===== config.mk =====
export PLATFORM = ihp-sg13g2
export DESIGN_NAME = frame_writer_flat
export DESIGN_NICKNAME = d
export VERILOG_FILES = /design/src/rtl/frame_writer_pkg.sv /design/src/rtl/frame_writer_if.sv /design/src/rtl/frame_writer_line_packer.sv /design/src/rtl/frame_writer.sv /design/src/flat_wrapper.sv
export SDC_FILE = /design/constraint.sdc
export NUM_CORES = 1
export LEC_CHECK = 0
export ABC_AREA = 1
export CORE_AREA = 18 18 423 426
export DETAILED_ROUTE_END_ITERATION = 16
export DIE_AREA = 0 0 441 444
export DONT_BUFFER_PORTS = 1
export GPL_ROUTABILITY_DRIVEN = 1
export SLEW_MARGIN = 30
export SYNTH_ARGS = -nofsm -noshare
export SYNTH_HDL_FRONTEND = slang
export SYNTH_SLANG_ARGS = --single-unit

===== constraint.sdc =====
create_clock -name clk -period 2.87 [get_ports clk]
set_input_delay 0.287 -clock clk [delete_from_list [all_inputs] [get_ports clk]]
set_output_delay 0.287 -clock clk [all_outputs]
set_load 0.01 [all_outputs]

===== src/rtl/frame_writer_pkg.sv =====
// Shared definitions for the host-memory frame writer: geometry, FSM encodings,
// header layout and frame-ring address construction.
package frame_writer_pkg;

  localparam int CACHE_WIDTH      = 512;
  localparam int UMF_WIDTH        = 128;
  localparam int ADDR_WIDTH       = 32;
  localparam int LOG_FRAME_NUMBER = 2;
  localparam int LOG_FRAME_CHUNKS = 6;
  localparam int WORDS_PER_LINE   = CACHE_WIDTH / UMF_WIDTH;
  localparam int LOG_WORDS        = $clog2(WORDS_PER_LINE);
  localparam int BASE_WIDTH       = ADDR_WIDTH - LOG_FRAME_NUMBER - LOG_FRAME_CHUNKS;
  localparam int CHUNK_CNT_WIDTH  = LOG_FRAME_CHUNKS + 1;

  localparam logic [2:0] ST_IDLE         = 3'd0;
  localparam logic [2:0] ST_POLL_HEADER  = 3'd1;
  localparam logic [2:0] ST_WAIT_HEADER  = 3'd2;
  localparam logic [2:0] ST_FILL         = 3'd3;
  localparam logic [2:0] ST_WRITE_LINE   = 3'd4;
  localparam logic [2:0] ST_DRAIN        = 3'd5;
  localparam logic [2:0] ST_WRITE_HEADER = 3'd6;

  typedef struct packed {
    logic [CACHE_WIDTH-LOG_FRAME_CHUNKS-2:0] rsvd;
    logic [LOG_FRAME_CHUNKS-1:0]             count;
    logic                                    valid;
  } header_t;

  function automatic logic [CACHE_WIDTH-1:0] pack_header(input logic [LOG_FRAME_CHUNKS-1:0] count);
    header_t hdr;
    hdr       = '0;
    hdr.valid = 1'b1;
    hdr.count = count;
    return hdr;
  endfunction

  function automatic header_t unpack_header(input logic [CACHE_WIDTH-1:0] line);
    return header_t'(line);
  endfunction

  function automatic logic [ADDR_WIDTH-1:0] frame_addr(input logic [BASE_WIDTH-1:0]       base,
                                                       input logic [LOG_FRAME_NUMBER-1:0] frame,
                                                       input logic [LOG_FRAME_CHUNKS-1:0] chunk);
    return {base, frame, chunk};
  endfunction

endpackage


===== src/rtl/frame_writer_if.sv =====
// Bus bundle between the frame writer, the UMF transmit stream and the
// read/write channel arbiter.
interface frame_writer_if;
  import frame_writer_pkg::*;

  logic [UMF_WIDTH-1:0]   tx_data;
  logic                   tx_enable;
  logic                   tx_rdy;
  logic                   rd_req;
  logic [ADDR_WIDTH-1:0]  rd_addr;
  logic                   rd_grant;
  logic                   rsp_valid;
  logic                   rsp_is_writer;
  logic [CACHE_WIDTH-1:0] rsp_data;
  logic                   wr_req;
  logic [ADDR_WIDTH-1:0]  wr_addr;
  logic [CACHE_WIDTH-1:0] wr_data;
  logic                   wr_grant;
  logic                   wr_ack;

  modport master (
    input  tx_data, tx_enable, rd_grant, rsp_valid, rsp_is_writer, rsp_data, wr_grant, wr_ack,
    output tx_rdy, rd_req, rd_addr, wr_req, wr_addr, wr_data
  );

  modport slave (
    output tx_data, tx_enable, rd_grant, rsp_valid, rsp_is_writer, rsp_data, wr_grant, wr_ack,
    input  tx_rdy, rd_req, rd_addr, wr_req, wr_addr, wr_data
  );

endinterface


===== src/rtl/frame_writer_line_packer.sv =====
// Packs UMF words into a cache-line buffer, lane by lane; clr empties the line.
module frame_writer_line_packer
  import frame_writer_pkg::*;
(
  input  logic                   clk,
  input  logic                   resetb,
  input  logic                   clr,
  input  logic                   wr_en,
  input  logic [UMF_WIDTH-1:0]   data,
  output logic [CACHE_WIDTH-1:0] line,
  output logic                   full,
  output logic                   partial
);

  logic [LOG_WORDS-1:0]   word_idx_r;
  logic [CACHE_WIDTH-1:0] line_r;

  // lane write and word index advance; clearing wins over a write
  always_ff @(posedge clk) begin
    if (!resetb || clr) begin
      line_r     <= '0;
      word_idx_r <= '0;
    end else if (wr_en) begin
      line_r[word_idx_r*UMF_WIDTH +: UMF_WIDTH] <= data;
      word_idx_r <= word_idx_r + LOG_WORDS'(1);
    end
  end

  assign line    = line_r;
  assign full    = wr_en && (word_idx_r == LOG_WORDS'(WORDS_PER_LINE - 1));
  assign partial = (word_idx_r != '0);

endmodule


===== src/rtl/frame_writer.sv =====
// Transmit-side frame writer: fills host-memory frame ring chunks with packed
// UMF lines, then publishes the frame by writing its header once data is acked.
module frame_writer
  import frame_writer_pkg::*;
#(
  parameter int FLUSH_TIMEOUT   = 64,
  parameter int MAX_OUTSTANDING = 8
) (
  input  logic                  clk,
  input  logic                  resetb,
  input  logic                  afu_en,
  input  logic [BASE_WIDTH-1:0] frame_base,
  frame_writer_if.master        bus,
  output logic [31:0]           dbg_state
);

  localparam int OUT_W  = $clog2(MAX_OUTSTANDING + 1);
  localparam int IDLE_W = $clog2(FLUSH_TIMEOUT + 1);
  localparam logic [CHUNK_CNT_WIDTH-1:0] LAST_CHUNK = CHUNK_CNT_WIDTH'((1 << LOG_FRAME_CHUNKS) - 1);

  logic [2:0]                  state_r, state_s;
  logic [LOG_FRAME_NUMBER-1:0] frame_r, frame_s;
  logic [CHUNK_CNT_WIDTH-1:0]  chunk_r, chunk_s;
  logic [IDLE_W-1:0]           idle_r, idle_s;
  logic [OUT_W-1:0]            outst_r;
  logic                        flush_r, flush_s;
  logic                        srst_s, grant_s, ack_s;
  logic                        pack_wr_s, pack_clr_s, pack_full_s, pack_partial_s;
  logic [CACHE_WIDTH-1:0]      line_s;
  logic [LOG_FRAME_CHUNKS-1:0] hdr_cnt_s;
  header_t                     rsp_hdr_s;
  logic                        unused_hdr_s;

  assign srst_s    = !afu_en;
  assign grant_s   = bus.wr_grant && bus.wr_req;
  assign ack_s     = bus.wr_ack && (outst_r != '0);
  assign rsp_hdr_s = unpack_header(bus.rsp_data);
  assign hdr_cnt_s = LOG_FRAME_CHUNKS'(chunk_r - CHUNK_CNT_WIDTH'(1));
  assign unused_hdr_s = ^{rsp_hdr_s.rsvd, rsp_hdr_s.count};

  frame_writer_line_packer u_packer (
    .clk     (clk),
    .resetb  (resetb),
    .clr     (pack_clr_s),
    .wr_en   (pack_wr_s),
    .data    (bus.tx_data),
    .line    (line_s),
    .full    (pack_full_s),
    .partial (pack_partial_s)
  );

  // next-state and counter updates for the frame FSM
  always_comb begin
    state_s    = state_r;
    frame_s    = frame_r;
    chunk_s    = chunk_r;
    idle_s     = idle_r;
    flush_s    = flush_r;
    pack_wr_s  = 1'b0;
    pack_clr_s = srst_s;
    case (state_r)
      ST_IDLE: state_s = ST_POLL_HEADER;
      ST_POLL_HEADER: begin
        if (bus.rd_grant) state_s = ST_WAIT_HEADER;
        else              state_s = ST_POLL_HEADER;
      end
      ST_WAIT_HEADER: begin
        if (bus.rsp_valid && bus.rsp_is_writer) begin
          if (rsp_hdr_s.valid) begin
            state_s = ST_POLL_HEADER;
          end else begin
            state_s = ST_FILL;
            chunk_s = CHUNK_CNT_WIDTH'(1);
            idle_s  = '0;
            flush_s = 1'b0;
          end
        end else begin
          state_s = ST_WAIT_HEADER;
        end
      end
      ST_FILL: begin
        if (bus.tx_enable) begin
          pack_wr_s = 1'b1;
          idle_s    = '0;
          if (pack_full_s) state_s = ST_WRITE_LINE;
          else             state_s = ST_FILL;
        end else if (idle_r == IDLE_W'(FLUSH_TIMEOUT)) begin
          // an empty line with no chunks written yet is never published
          idle_s = '0;
          if (pack_partial_s) begin
            state_s = ST_WRITE_LINE;
            flush_s = 1'b1;
          end else if (chunk_r > CHUNK_CNT_WIDTH'(1)) begin
            state_s = ST_DRAIN;
          end else begin
            state_s = ST_FILL;
          end
        end else begin
          idle_s = idle_r + IDLE_W'(1);
        end
      end
      ST_WRITE_LINE: begin
        if (grant_s) begin
          pack_clr_s = 1'b1;
          idle_s     = '0;
          chunk_s    = chunk_r + CHUNK_CNT_WIDTH'(1);
          flush_s    = 1'b0;
          if ((chunk_r == LAST_CHUNK) || flush_r) state_s = ST_DRAIN;
          else                                    state_s = ST_FILL;
        end else begin
          state_s = ST_WRITE_LINE;
        end
      end
      ST_DRAIN: begin
        if (outst_r == '0) state_s = ST_WRITE_HEADER;
        else               state_s = ST_DRAIN;
      end
      ST_WRITE_HEADER: begin
        if (grant_s) begin
          frame_s = frame_r + LOG_FRAME_NUMBER'(1);
          chunk_s = '0;
          state_s = ST_POLL_HEADER;
        end else begin
          state_s = ST_WRITE_HEADER;
        end
      end
      default: state_s = ST_IDLE;
    endcase
  end

  // FSM and counter registers; afu_en low behaves like reset
  always_ff @(posedge clk) begin
    if (!resetb || srst_s) begin
      state_r <= ST_IDLE;
      frame_r <= '0;
      chunk_r <= '0;
      idle_r  <= '0;
      flush_r <= 1'b0;
    end else begin
      state_r <= state_s;
      frame_r <= frame_s;
      chunk_r <= chunk_s;
      idle_r  <= idle_s;
      flush_r <= flush_s;
    end
  end

  // outstanding write counter, saturating at zero on stray acks
  always_ff @(posedge clk) begin
    if (!resetb || srst_s) begin
      outst_r <= '0;
    end else begin
      case ({grant_s, ack_s})
        2'b10:   outst_r <= outst_r + OUT_W'(1);
        2'b01:   outst_r <= outst_r - OUT_W'(1);
        default: outst_r <= outst_r;
      endcase
    end
  end

  assign bus.tx_rdy  = (state_r == ST_FILL);
  assign bus.rd_req  = (state_r == ST_POLL_HEADER);
  assign bus.rd_addr = frame_addr(frame_base, frame_r, '0);
  assign bus.wr_req  = ((state_r == ST_WRITE_LINE) && (outst_r < OUT_W'(MAX_OUTSTANDING))) ||
                       (state_r == ST_WRITE_HEADER);
  assign bus.wr_addr = frame_addr(frame_base, frame_r,
                                  (state_r == ST_WRITE_HEADER) ? '0 : chunk_r[LOG_FRAME_CHUNKS-1:0]);
  assign bus.wr_data = (state_r == ST_WRITE_HEADER) ? pack_header(hdr_cnt_s) : line_s;
  assign dbg_state   = 32'({state_r, frame_r, chunk_r, outst_r});

endmodule


===== src/flat_wrapper.sv =====
// flat-port wrapper written by rule: the top's interface ports become plain ports
module frame_writer_flat import frame_writer_pkg::*;
#(
  parameter int FLUSH_TIMEOUT   = 64,
  parameter int MAX_OUTSTANDING = 8
)
  (clk, resetb, afu_en, frame_base, dbg_state, bus_tx_data, bus_tx_enable, bus_rd_grant, bus_rsp_valid, bus_rsp_is_writer, bus_rsp_data, bus_wr_grant, bus_wr_ack, bus_tx_rdy, bus_rd_req, bus_rd_addr, bus_wr_req, bus_wr_addr, bus_wr_data);
  frame_writer_if bus_i ();
  input  logic clk;
  input  logic resetb;
  input  logic afu_en;
  input  logic [BASE_WIDTH-1:0] frame_base;
  output logic [31:0] dbg_state;
  input wire logic [$bits(bus_i.tx_data)-1:0] bus_tx_data;
  input wire logic [$bits(bus_i.tx_enable)-1:0] bus_tx_enable;
  input wire logic [$bits(bus_i.rd_grant)-1:0] bus_rd_grant;
  input wire logic [$bits(bus_i.rsp_valid)-1:0] bus_rsp_valid;
  input wire logic [$bits(bus_i.rsp_is_writer)-1:0] bus_rsp_is_writer;
  input wire logic [$bits(bus_i.rsp_data)-1:0] bus_rsp_data;
  input wire logic [$bits(bus_i.wr_grant)-1:0] bus_wr_grant;
  input wire logic [$bits(bus_i.wr_ack)-1:0] bus_wr_ack;
  output wire logic [$bits(bus_i.tx_rdy)-1:0] bus_tx_rdy;
  output wire logic [$bits(bus_i.rd_req)-1:0] bus_rd_req;
  output wire logic [$bits(bus_i.rd_addr)-1:0] bus_rd_addr;
  output wire logic [$bits(bus_i.wr_req)-1:0] bus_wr_req;
  output wire logic [$bits(bus_i.wr_addr)-1:0] bus_wr_addr;
  output wire logic [$bits(bus_i.wr_data)-1:0] bus_wr_data;
  assign bus_i.tx_data = bus_tx_data;
  assign bus_i.tx_enable = bus_tx_enable;
  assign bus_i.rd_grant = bus_rd_grant;
  assign bus_i.rsp_valid = bus_rsp_valid;
  assign bus_i.rsp_is_writer = bus_rsp_is_writer;
  assign bus_i.rsp_data = bus_rsp_data;
  assign bus_i.wr_grant = bus_wr_grant;
  assign bus_i.wr_ack = bus_wr_ack;
  assign bus_tx_rdy = bus_i.tx_rdy;
  assign bus_rd_req = bus_i.rd_req;
  assign bus_rd_addr = bus_i.rd_addr;
  assign bus_wr_req = bus_i.wr_req;
  assign bus_wr_addr = bus_i.wr_addr;
  assign bus_wr_data = bus_i.wr_data;
  frame_writer #(.FLUSH_TIMEOUT(FLUSH_TIMEOUT), .MAX_OUTSTANDING(MAX_OUTSTANDING)) u_core (.clk(clk), .resetb(resetb), .afu_en(afu_en), .frame_base(frame_base), .bus(bus_i), .dbg_state(dbg_state));
endmodule

# Word level (Yosys, flattened, before mapping)
# Cells that the tools add are included.
dict set report word_totals {
  ff_bits 538
}
dict set report op_classes {
  n_reduce_logical 22
  mux 38
  n_shift 2
  n_lt_le_gt_ge 2
  eq_ne 19
  add_sub_neg 8
}
# operator n
set ops {}
lappend ops {{512-bit bitwise mux} 1}
lappend ops {{512-bit two-way mux} 1}
lappend ops {{128-bit by 34-bit variable shift with 512-bit output, first input constant} 1}
lappend ops {{128-bit by 34-bit indexed part select with 512-bit output} 1}
lappend ops {{7-bit two-way mux} 8}
lappend ops {{7-bit one-hot mux with 3 select lines} 2}
lappend ops {{9-bit negator with 34-bit output} 1}
lappend ops {{3-bit two-way mux} 8}
lappend ops {{3-bit one-hot mux with 7 select lines} 1}
lappend ops {{7-bit by 1-bit adder with 7-bit output, second input constant} 2}
lappend ops {{1-bit two-way mux} 10}
lappend ops {{2-bit by 1-bit != test with 1-bit output, second input constant} 5}
lappend ops {{3-bit == test, second input constant} 3}
lappend ops {{2-bit two-way mux} 4}
lappend ops {{4-bit one-hot mux with 2 select lines} 1}
lappend ops {{7-bit by 6-bit == test with 1-bit output, second input constant} 1}
lappend ops {{7-bit == test, second input constant} 1}
lappend ops {{7-bit by 1-bit > comparator with 1-bit output, second input constant} 1}
lappend ops {{7-bit AND reduction} 1}
lappend ops {{3-bit by 2-bit == test with 1-bit output, second input constant} 2}
lappend ops {{6-bit two-way mux} 1}
lappend ops {{3-bit nonzero test} 2}
lappend ops {{6-bit by 1-bit subtractor with 6-bit output, second input constant} 1}
lappend ops {{1-bit logical AND} 5}
lappend ops {{19 further kinds} 27}

# Depth between registers and ports, before layout
# Gate-level depths: netlist (run 1).
dict set report depth {
  depth_word 7
  mapped_depth 15
  ltp_nobuf 11
}

# By module
# A second synthesis (run 1) with hierarchy kept.
dict set report hier_totals {
  cells_unflattened 3793
  hier_area_um2 53680.8
}
# mod seq_area_each_um2 instances cells_per_inst area_each_um2
set by_module_without_submodules {}
lappend by_module_without_submodules {frame_writer_line_packer 25180.2 1 2901 44882.8}
lappend by_module_without_submodules {frame_writer 1175.7 1 892 8798.0}

# Worst setup path before layout (run 1)
# No wires, ideal clock.
dict set report synth_path {
  path_type {register -> register}
  start {register u_core.state_r[1]}
  end {register u_core.u_packer.line_r[35] (netlist: u_core.u_packer.line[35])}
  t_required_ps 2741
  setup_ps 129
  arrival_time_ps 1141
  slack_ps 1600
  path_stages_with_launch 16
  n_path_buf 5
  cell_sequence {dfrbpq_1 buf_16 inv_8 nor2_2 inv_2 nor2_2 buf_8 nand2_2 inv_4 nand2_1 buf_4 inv_4 buf_16 buf_16 nor2_1 nor3_1}
}
dict set report synth_via {
  elab_cells_between_ends 10
  classes_between {eq/ne (3); mux (3); reduce/logical (4)}
}
# item line
set synth_rtl {}
lappend synth_rtl {{start: declaration} frame_writer.sv:21} ;# logic [2:0] state_r, state_s;
lappend synth_rtl {{start signal: assignment} frame_writer.sv:140} ;# state_r <= state_s;
lappend synth_rtl {{3-bit by 2-bit == test with 1-bit output} n/a}
lappend synth_rtl {{named net bus_tx_rdy} flat_wrapper.sv:22} ;# output wire logic [$bits(bus_i.tx_rdy)-1:0] bus_tx_rdy;
lappend synth_rtl {{1-bit two-way mux} frame_writer.sv:61} ;# case (state_r)
lappend synth_rtl {{end signal: indexed assignment} frame_writer_line_packer.sv:24} ;# line_r[word_idx_r*UMF_WIDTH +: UMF_WIDTH] <= data;
lappend synth_rtl {{end: declaration} frame_writer_line_packer.sv:16} ;# logic [CACHE_WIDTH-1:0] line_r;
# The timed path passes the listed nets, and every way through them passes these cells.
# A chain may end at the register's enable or synchronous reset.

# Worst setup path after layout (run 1)
dict set report layout_path {
  start {register u_core.state_r[2]}
  end {output bus_wr_data[345]}
}
dict set report layout_via {
  elab_chain_cells 2
}
# item line
set layout_lines {}
lappend layout_lines {{3-bit == test} frame_writer.sv:168} ;# assign bus.wr_data = (state_r == ST_WRITE_HEADER) ? pack_header(hdr_cnt_s) : line_s;
lappend layout_lines {{512-bit two-way mux} frame_writer.sv:168}
lappend layout_lines {{end: declaration} flat_wrapper.sv:27} ;# output wire logic [$bits(bus_i.wr_data)-1:0] bus_wr_data;
# No other way between the ends.

==> flow_summary.json, run 1 <==
{
  "run_status": "finished, violations left",
  "violations": "max-fanout violations",
  "io_pins": 1284,
  "max-slew-margin-rel_pct": 79.0,
  "start_util_pct": 30.4,
  "leakage_nw": 6810,
  "yosysTopAreaCell": "dfrbpq_1",
  "regArea_um2": 26400,
  "cp.required_ps": 2580,
  "metal4_length_um": 2870,
  "via_per_inst": 5.53,
  "num-fill-cells": 10300,
  "min_period_ps": 2450,
  "fin_crit_sh_pct": 85.4,
  "gp_congestion": 0.633,
  "muxShareOfSynthArea_pct": 0,
  "routedWlPerCell_um": 34.9,
  "die_x_um": 441,
  "wl_metal3_um": 77000,
  "routed_wl_um": 140000,
  "grt_antenna_before_repair": 0,
  "finalSetupViolCount": 0,
  "metal4_usage_pct": 0.111,
  "cts_root_buf": "buf_16",
  "yosysSeqAreaShare_pct": 53.0,
  "cts_max_path_buffers": 3,
  "clock_latency_ps": 370,
  "yosysTopAreaCellShare_pct": 53.0,
  "multi_input_area_um2": 18400,
  "crit_top_cell": "buf_1",
  "h-tree-depth": 4,
  "die_h_um": 444,
  "dpl_cell_area_um2": 52100,
  "rsz0062_at_grt": "false",
  "layout_common_cells": "1060 x nor2_1, 538 x dfrbpq_1, 538 x tiehi, 518 x nor2b_1, 514 x nor3_1",
  "die_area_um2": 196000,
  "antennaDiodeCount": 0,
  "clk_pin_slew_ps": 30,
  "synth_comb_area_leader": "simple AND/OR/NAND/NOR gates",
  "synth-compound-area-share_pct": 0.964,
  "metal2Wirelength_um": 60400,
  "synth_area_um2": 49700,
  "drt-pass1-iter-count": 5,
  "synthXorXnorAreaFrac_pct": 0.204,
  "fp-row-count": 107,
  "post-route-util_pct": 36.4,
  "endpoint_kind": "primary output",
  "nWellTaps": 0,
  "crit_arrival_ps": 2160,
  "finalSetupTns_ps": 0,
  "power_density_nw_per_um2": 303,
  "stdcell_count": 4028,
  "use_metal3_pct": 17.6,
  "worst-setup-path-type": "register to primary output",
  "port-buffer-count": 0,
  "yosys-top-cells-area": "dfrbpq_1 53%, nor2_1 15%, nor2b_1 9.5%",
  "hp-class": "input port to register",
  "hold_viol": 0,
  "ys_warn_count": 1,
  "drive_gt1_share_pct": 4.87,
  "yosysUniqueCellTypes": 32,
  "vias": 22300,
  "tightest_slew_ps": 526,
  "cts_made_buffers": 85,
  "layout_commonest_cell": "nor2_1",
  "max_cap_violations": 0,
  "cts_tree": "built",
  "ir_drop_v": 0.00514,
  "path_delay_family": "buffers and inverters",
  "worstPathMaxFanout": 8,
  "ys_ff_latch": 538,
  "syn_inst": 3135,
  "dp_hpwl_um": 111000,
  "cp_slowest_cell": "dfrbpq_1",
  "fmax_mhz": 408,
  "clock-sinks": 538,
  "metal2_usage_pct": 17.8,
  "post_cts_resize_count": 0,
  "grt_first_pass_wirelength_um": 194000,
  "postRouteAntennaNets": 0,
  "path_cells": "inv_8, nor2_2, nand2_2, inv_1, buf_1, buf_1, buf_1, buf_1, nor2b_1",
  "area_growth_pct": 20.0,
  "drc": 0,
  "drt_iter0_drc": 1294,
  "dp.cells": 3745,
  "design_area_um2": 59600,
  "grt_max_degree": 17,
  "synth_simple_gate_area_share_pct": 35.9,
  "fin_skew_ps": 57.5,
  "core_area_um2": 164000,
  "critPathBufInv": 6,
  "startpoint_type": "register",
  "grt_busiest_layer": "Metal2",
  "grt_pass1_vias": 22000,
  "synth_area_per_cell_um2": 15.9,
  "maxSlewViolCount": 0,
  "fin_nets": 4690,
  "track_usage_pct": 8.91,
  "slowest_delay_ps": 360,
  "drv_fanout": 1,
  "grt.overflow.total": 0
}
==> kinds of logic (layout without fill, tap and decap cells) <==
kind of cell    count (synthesis)  count (layout)
xor+xnor                        7               7
compound gates                 51              51
simple gates                 2174            2174
other cells                     2             560
flops                         538             538
buf+inv                       363             698
==> what timing repair did <==
| item | in CTS | in global routing |
|---|---|---|
| hold buffers | 110 | 74 |
| setup buffers | 0 | 1 |
| endpoints found under the hold margin | 263 | 183 |
| setup endpoints to repair | 0 | 31 |
==> layer usage <==
layer / part of all wire [%] / vias up
Metal4: 2.0 / 15
Metal5: 0.16 / -
Metal1: - / 11500
Metal3: 55 / 463
Metal2: 43 / 10300
==> sequential cells by signal (all words and copies together), names as in the netlist <==
register	cells
u_core.u_packer.line	512
u_core.frame_r	2
u_core.state_r	3
u_core.chunk_r	7
u_core.outst_r	4
u_core.flush_r	1
u_core.idle_r	7
u_core.u_packer.word_idx_r	2
==> power breakdown <==
group | total, mW | switching [mW] | internal, mW
Combinational | 0.469 | 0.288 | 0.181
Sequential | 10.2 | 0.00321 | 10.2
Clock | 7.43 | 2.47 | 4.95
==> metrics by stage <==
step | power, mW | hold WS [ps] | setup WS, ps
detailed placement | 10.5 | 295 | 165
floorplan | 10.5 | 269 | 1600
global route | 18.5 | 0.947 | 1.82
CTS | 18.0 | 0.209 | 92.5
finish | 18.1 | 88.5 | 419
global placement | 10.5 | 291 | 250
==> Yosys cell counts, drive strengths merged <==
cell / count
nand2b: 5
nand2: 44
nand3: 8
a21o: 1
buf: 319
nor2b: 519
a21oi: 30
a22oi: 1
dfrbpq: 538
inv: 44
nand4: 2
o21ai: 19
nor4: 3
xnor2: 7
nor2: 1067
tielo: 1
and3: 2
tiehi: 1
nor3: 524
==> worst paths after layout <==
check | endpoint | cells after the start | start | slack [ps]
max | bus_wr_data[345] | 9 | u_core.state_r[2]$_SDFFE_PP0P_ | 420
min | u_core.u_packer.line[8]$_SDFFE_PP0P_ | 2 | bus_tx_data[8] | 90
min reg2reg | u_core.u_packer.line[228]$_SDFFE_PP0P_ | 2 | u_core.u_packer.line[228]$_SDFFE_PP0P_ | 300
max reg2reg | u_core.u_packer.line[277]$_SDFFE_PP0P_ | 12 | u_core.state_r[2]$_SDFFE_PP0P_ | 490
==> area by class of cell <==
cell class / count / share of cell area [%]
Sequential cell: 538 / 44.2
Multi-Input combinational cell: 2232 / 30.9
Timing Repair Buffer: 556 / 10.1
Clock buffer: 98 / 7.46
Tie cell: 560 / 6.82
Inverter: 44 / 0.523
No activity file was read; power rests on OpenSTA's default activity.
==> inputs of run 2 (changes only) <==
- clock period: 2.87 -> 3 ns (I/O delays scaled with it)
==> flow_summary.json, run 2 (same netlist as run 1, synthesis figures left out) <==
{
  "tightest_slew_ps": 450,
  "h-tree-depth": 4,
  "vias": 21800,
  "worstPathMaxFanout": 8,
  "dp_hpwl_um": 110000,
  "via_per_inst": 5.53,
  "fin_nets": 4593,
  "hp-class": "input port to register",
  "hold_viol": 0,
  "postRouteAntennaNets": 0,
  "run_status": "finished, violations left",
  "finalSetupViolCount": 0,
  "io_pins": 1284,
  "worst-setup-path-type": "register to primary output",
  "layout_common_cells": "1060 x nor2_1, 538 x dfrbpq_1, 538 x tiehi, 518 x nor2b_1, 514 x nor3_1",
  "rsz0062_at_grt": "false",
  "leakage_nw": 6860,
  "whs_path_depth": 2,
  "drt-pass1-iter-count": 7,
  "holdBufCountCts": 26,
  "start_util_pct": 30.4,
  "area_growth_pct": 16.5,
  "drc": 0,
  "nWellTaps": 0,
  "startpoint_type": "register",
  "cts_max_path_buffers": 3,
  "die_h_um": 444,
  "grt_max_degree": 17,
  "post_cts_resize_count": 0,
  "largest_reg_flops": 512,
  "fp-row-count": 107,
  "violations": "max-fanout violations",
  "r2r_cells": 12,
  "grt_antenna_before_repair": 2,
  "drive_gt1_share_pct": 4.22,
  "r2r-end": "u_core.u_packer.line[276]$_SDFFE_PP0P_",
  "finalSetupTns_ps": 0,
  "cts_made_buffers": 85,
  "fin_crit_sh_pct": 78.9,
  "postCtsSetupBuffers": 0,
  "metal2Wirelength_um": 58500,
  "worstHoldStart": "bus_tx_data[22]",
  "endpoint_kind": "primary output",
  "routedWlPerCell_um": 34.9,
  "p_total_mw": 17.1,
  "power_density_nw_per_um2": 296,
  "rrSetupSlack_ps": 810,
  "max_cap_violations": 0,
  "cts_root_buf": "buf_16",
  "metal4_length_um": 2740,
  "gp_congestion": 0.623,
  "die_x_um": 441,
  "max-slew-margin-rel_pct": 82.1,
  "fmax_mhz": 423,
  "port-buffer-count": 0,
  "wl_metal3_um": 75800,
  "clk_pin_slew_ps": 30,
  "drt_iter0_drc": 1194,
  "grt.overflow.total": 0,
  "die_area_um2": 196000,
  "drv_fanout": 1,
  "fin_skew_ps": 18.1,
  "ir_drop_v": 0.00457,
  "cts_tree": "built",
  "routed_wl_um": 137000,
  "worstReg2RegStart": "u_core.state_r[2]$_SDFFE_PP0P_",
  "clock-sinks": 538,
  "grt_first_pass_wirelength_um": 189000,
  "grt_pass1_vias": 21800,
  "maxSlewViolCount": 0,
  "critPathLaunch": "u_core.state_r[2]$_SDFFE_PP0P_",
  "clock_latency_ps": 350,
  "whs_endpoint": "u_core.u_packer.line[406]$_SDFFE_PP0P_",
  "crit_arrival_ps": 2070,
  "cp.required_ps": 2700,
  "min_period_ps": 2370,
  "core_area_um2": 164000,
  "track_usage_pct": 8.72,
  "layout_commonest_cell": "nor2_1"
}
[run 2: per-layer routing]
metal | global-route usage (%) | share of wire [%]
Metal5 | 0.0723 | 0.23
Metal2 | 17.2 | 43
Metal3 | 17.3 | 55
Metal4 | 0.109 | 2.0
[run 2: how the worst max path moves through the flow]
stage	to	slack [ps]	cells past startpoint
CTS	bus_wr_data[266]	510	9
detailed placement	u_core.u_packer.line[318]$_SDFFE_PP0P_	700	12
global placement	u_core.u_packer.line[315]$_SDFFE_PP0P_	710	12
global route	bus_wr_data[28]	390	9
finish	bus_wr_data[482]	630	9
floorplan	u_core.u_packer.line[35]$_SDFFE_PP0P_	1730	15
[run 2: worst max-delay path, cell delays in order, from the launching register on]
cell and delay (ps):
dfrbpq_1 360, inv_8 60, nor2_2 120, nand2_2 70
inv_1 340, buf_8 190, buf_1 130, buf_1 160
buf_1 180, nor2b_1 110
[run 2: per-stage QoR]
stage / hold slack, ps / utilization [%] / instances / instance area [um2] / setup WS [ps]
after floorplan: 269 / - / 3693 / 53700 / 1730
after global placement: 294 / 31.8 / 3743 / 52000 / 711
after detailed placement: 295 / 31.8 / 3746 / 52000 / 702
after CTS: 0.285 / 34.8 / 3870 / 56900 / 510
after global routing: 0.0170 / 35.4 / 3931 / 57900 / 390
final: 81.1 / 35.4 / 3935 / 57900 / 634
[run 2: area by class of cell]
cell class | count | area [um2]
flip-flops and latches | 538 | 26400
multi-input cells | 2232 | 18400
repair buffers | 459 | 4250
inverters | 44 | 312
tie cells | 560 | 4060
fillers | 10500 | 106000
clock buffers | 98 | 4450
diodes | 4 | 21.8
[run 2: report_power, final]
part	internal, mW	total [mW]	switching (mW)
clock	4.74	7.11	2.36
combinational	0.0888	0.309	0.219
sequential	9.72	9.73	0.00300
==> inputs of run 3 (changes only) <==
- ABC_AREA: 1 -> 0
- CORE_AREA: 18 18 423 426 -> 18 18 418 421
- DIE_AREA: 0 0 441 444 -> 0 0 436 439
- clock period: 3 -> 2.33 ns (I/O delays scaled with it)
==> flow_summary.json, run 3 <==
{
  "synth_area_um2": 51300,
  "multi_input_area_um2": 19300,
  "stdcell_count": 3979,
  "p_total_mw": 22.1,
  "critPathLaunch": "u_core.state_r[2]$_SDFFE_PP0P_",
  "max-slew-margin-rel_pct": 76.3,
  "gp_congestion": 0.644,
  "grt_antenna_before_repair": 3,
  "grt_first_pass_wirelength_um": 193000,
  "yosysSeqAreaShare_pct": 51.3,
  "endpoint_kind": "primary output",
  "antennaDiodeCount": 0,
  "rsz0062_at_grt": "false",
  "yosysTopAreaCell": "dfrbpq_1",
  "clock-sinks": 538,
  "port-buffer-count": 0,
  "nWellTaps": 0,
  "design_area_um2": 59700,
  "endpoint": "bus_wr_data[131]",
  "grt.overflow.total": 0,
  "drt_iter0_drc": 1292,
  "h-tree-depth": 4,
  "fin_skew_ps": 9.61,
  "fin_nets": 4640,
  "worstHoldStart": "bus_tx_data[91]",
  "maxSlewViolCount": 0,
  "fmax_mhz": 481,
  "r2r_cells": 9,
  "rrSetupSlack_ps": 350,
  "drv_fanout": 1,
  "min_period_ps": 2080,
  "start_util_pct": 32.1,
  "num-fill-cells": 10000,
  "finalSetupTns_ps": 0,
  "ir_drop_v": 0.0136,
  "violations": "max-fanout violations",
  "dp.cells": 3747,
  "synth_most_common_cell": "nand2_1",
  "dpl_cell_area_um2": 53100,
  "syn_inst": 3138,
  "hold_viol": 0,
  "vias": 22400,
  "leakage_nw": 6580,
  "clk_pin_slew_ps": 30,
  "clock_latency_ps": 340,
  "worstPathMaxFanout": 8,
  "io_pins": 1284,
  "drt-pass1-iter-count": 5,
  "fin_crit_sh_pct": 89.2,
  "ys.flop_type": "dfrbpq_1",
  "core_area_um2": 160000,
  "track_usage_pct": 9.01,
  "drc": 0,
  "cts_max_path_buffers": 3,
  "cts_made_buffers": 85,
  "r2r-end": "u_core.u_packer.line[99]$_SDFFE_PP0P_",
  "power_density_nw_per_um2": 370,
  "area_growth_pct": 16.3,
  "finalSetupViolCount": 0,
  "cts_tree": "built",
  "die_x_um": 436,
  "max_cap_violations": 0,
  "routedWlPerCell_um": 34.4,
  "worstReg2RegStart": "u_core.state_r[0]$_SDFFE_PP0P_",
  "synth_area_per_cell_um2": 16.4,
  "postRouteAntennaNets": 0,
  "largest_reg_flops": 512,
  "die_h_um": 439,
  "cp.required_ps": 2100,
  "startpoint_type": "register",
  "regArea_um2": 26400,
  "layout_commonest_cell": "nand2_1",
  "layout_common_cells": "935 x nand2_1, 538 x dfrbpq_1, 538 x tiehi, 517 x and2_1, 482 x a21oi_1",
  "run_status": "finished, violations left",
  "grt_pass1_vias": 22700,
  "routed_wl_um": 137000,
  "drive_gt1_share_pct": 8.77,
  "dp_hpwl_um": 112000,
  "ys_warn_count": 1,
  "yosys-top-cells-area": "dfrbpq_1 51%, nand2_1 13%, and2_1 9.1%",
  "yosysTopAreaCellShare_pct": 51.3,
  "cts_root_buf": "buf_16",
  "crit_arrival_ps": 1850,
  "yosysUniqueCellTypes": 35,
  "grt_max_degree": 17,
  "fp-row-count": 106,
  "via_per_inst": 5.64,
  "synth_common_cells": "935 x nand2_1, 538 x dfrbpq_1, 517 x and2_1, 482 x a21oi_1, 113 x nand2_2",
  "worst-setup-path-type": "register to primary output",
  "die_area_um2": 191000,
  "tightest_slew_ps": 594,
  "hp-class": "input port to register",
  "ys_ff_latch": 538
}
## run 3: layout make-up
| class | instances | share of cell area (%) |
|---|---|---|
| Timing Repair Buffer | 526 | 9.15 |
| Inverter | 17 | 0.155 |
| Clock inverter | 2 | 0.0304 |
| Multi-Input combinational cell | 2239 | 32.3 |
| Tie cell | 560 | 6.81 |
| Clock buffer | 97 | 7.37 |
| Sequential cell | 538 | 44.2 |
## run 3: cells by family (layout without fill, tap and decap cells)
kind of cell	after synthesis	in the layout	synth area share (%)
muxes	2	2	0.0707
xor gates and xnor gates	9	9	0.254
DFF	538	538	51.3
buffers and inverters	359	642	11.1
other	2	560	0.0283
and+or+nand+nor	1659	1659	26.5
AOI/OAI and AO/OA	569	569	10.8
## run 3: how the worst min path moves through the flow
stage | to | slack (ps) | depth (start not counted)
final | u_core.u_packer.line[347]$_SDFFE_PP0P_ | 60 | 2
after global routing | u_core.u_packer.line[347]$_SDFFE_PP0P_ | 40 | 2
after CTS | u_core.outst_r[3]$_SDFFE_PP0P_ | 9 | 3
after detailed placement | u_core.u_packer.line[143]$_SDFFE_PP0P_ | 290 | 2
after global placement | u_core.u_packer.line[144]$_SDFFE_PP0P_ | 280 | 2
after floorplan | u_core.u_packer.line[0]$_SDFFE_PP0P_ | 270 | 2
## run 3: worst max-delay path, stage by stage, from the launching register on
cell and delay (ps):
dfrbpq_1 170, buf_2 130, nor2b_2 110, nand2_1 60, buf_8 120, buf_2 120, buf_2 140, buf_1 160
buf_1 170, buf_1 170, and2_1 160
## run 3: power breakdown
group	switching, mW	total (mW)	internal, mW
clock	3.00	9.05	6.05
sequential	0.00195	12.5	12.5
combinational	0.363	0.528	0.164
total	3.37	22.1	18.7
## run 3: timing repair
action,4_1_cts,5_1_grt
hold buffers,131,0
gates resized for setup,1,1
hold endpoints to repair,515,0
endpoints found under the setup margin,34,35
setup buffers,0,2
## run 3: per-layer routing
layer / up-vias / part of all wire (%) / GRT usage [%] / wire (um)
Metal5: - / 0.15 / 0 / 207
Metal2: 10400 / 42 / 17.9 / 57400
Metal1: 11500 / - / - / -
Metal4: 20 / 2.4 / 0.152 / 3320
Metal3: 541 / 56 / 17.9 / 76100
## run 3: metrics by stage
step	util [%]	setup slack (ps)	hold WS, ps
6_report	37.3	251	61.9
5_1_grt	37.3	56.1	40.3
4_1_cts	37.3	26.8	8.69
3_5_place_dp	33.2	339	289
3_3_place_gp	33.2	336	284
2_1_floorplan	-	1080	271
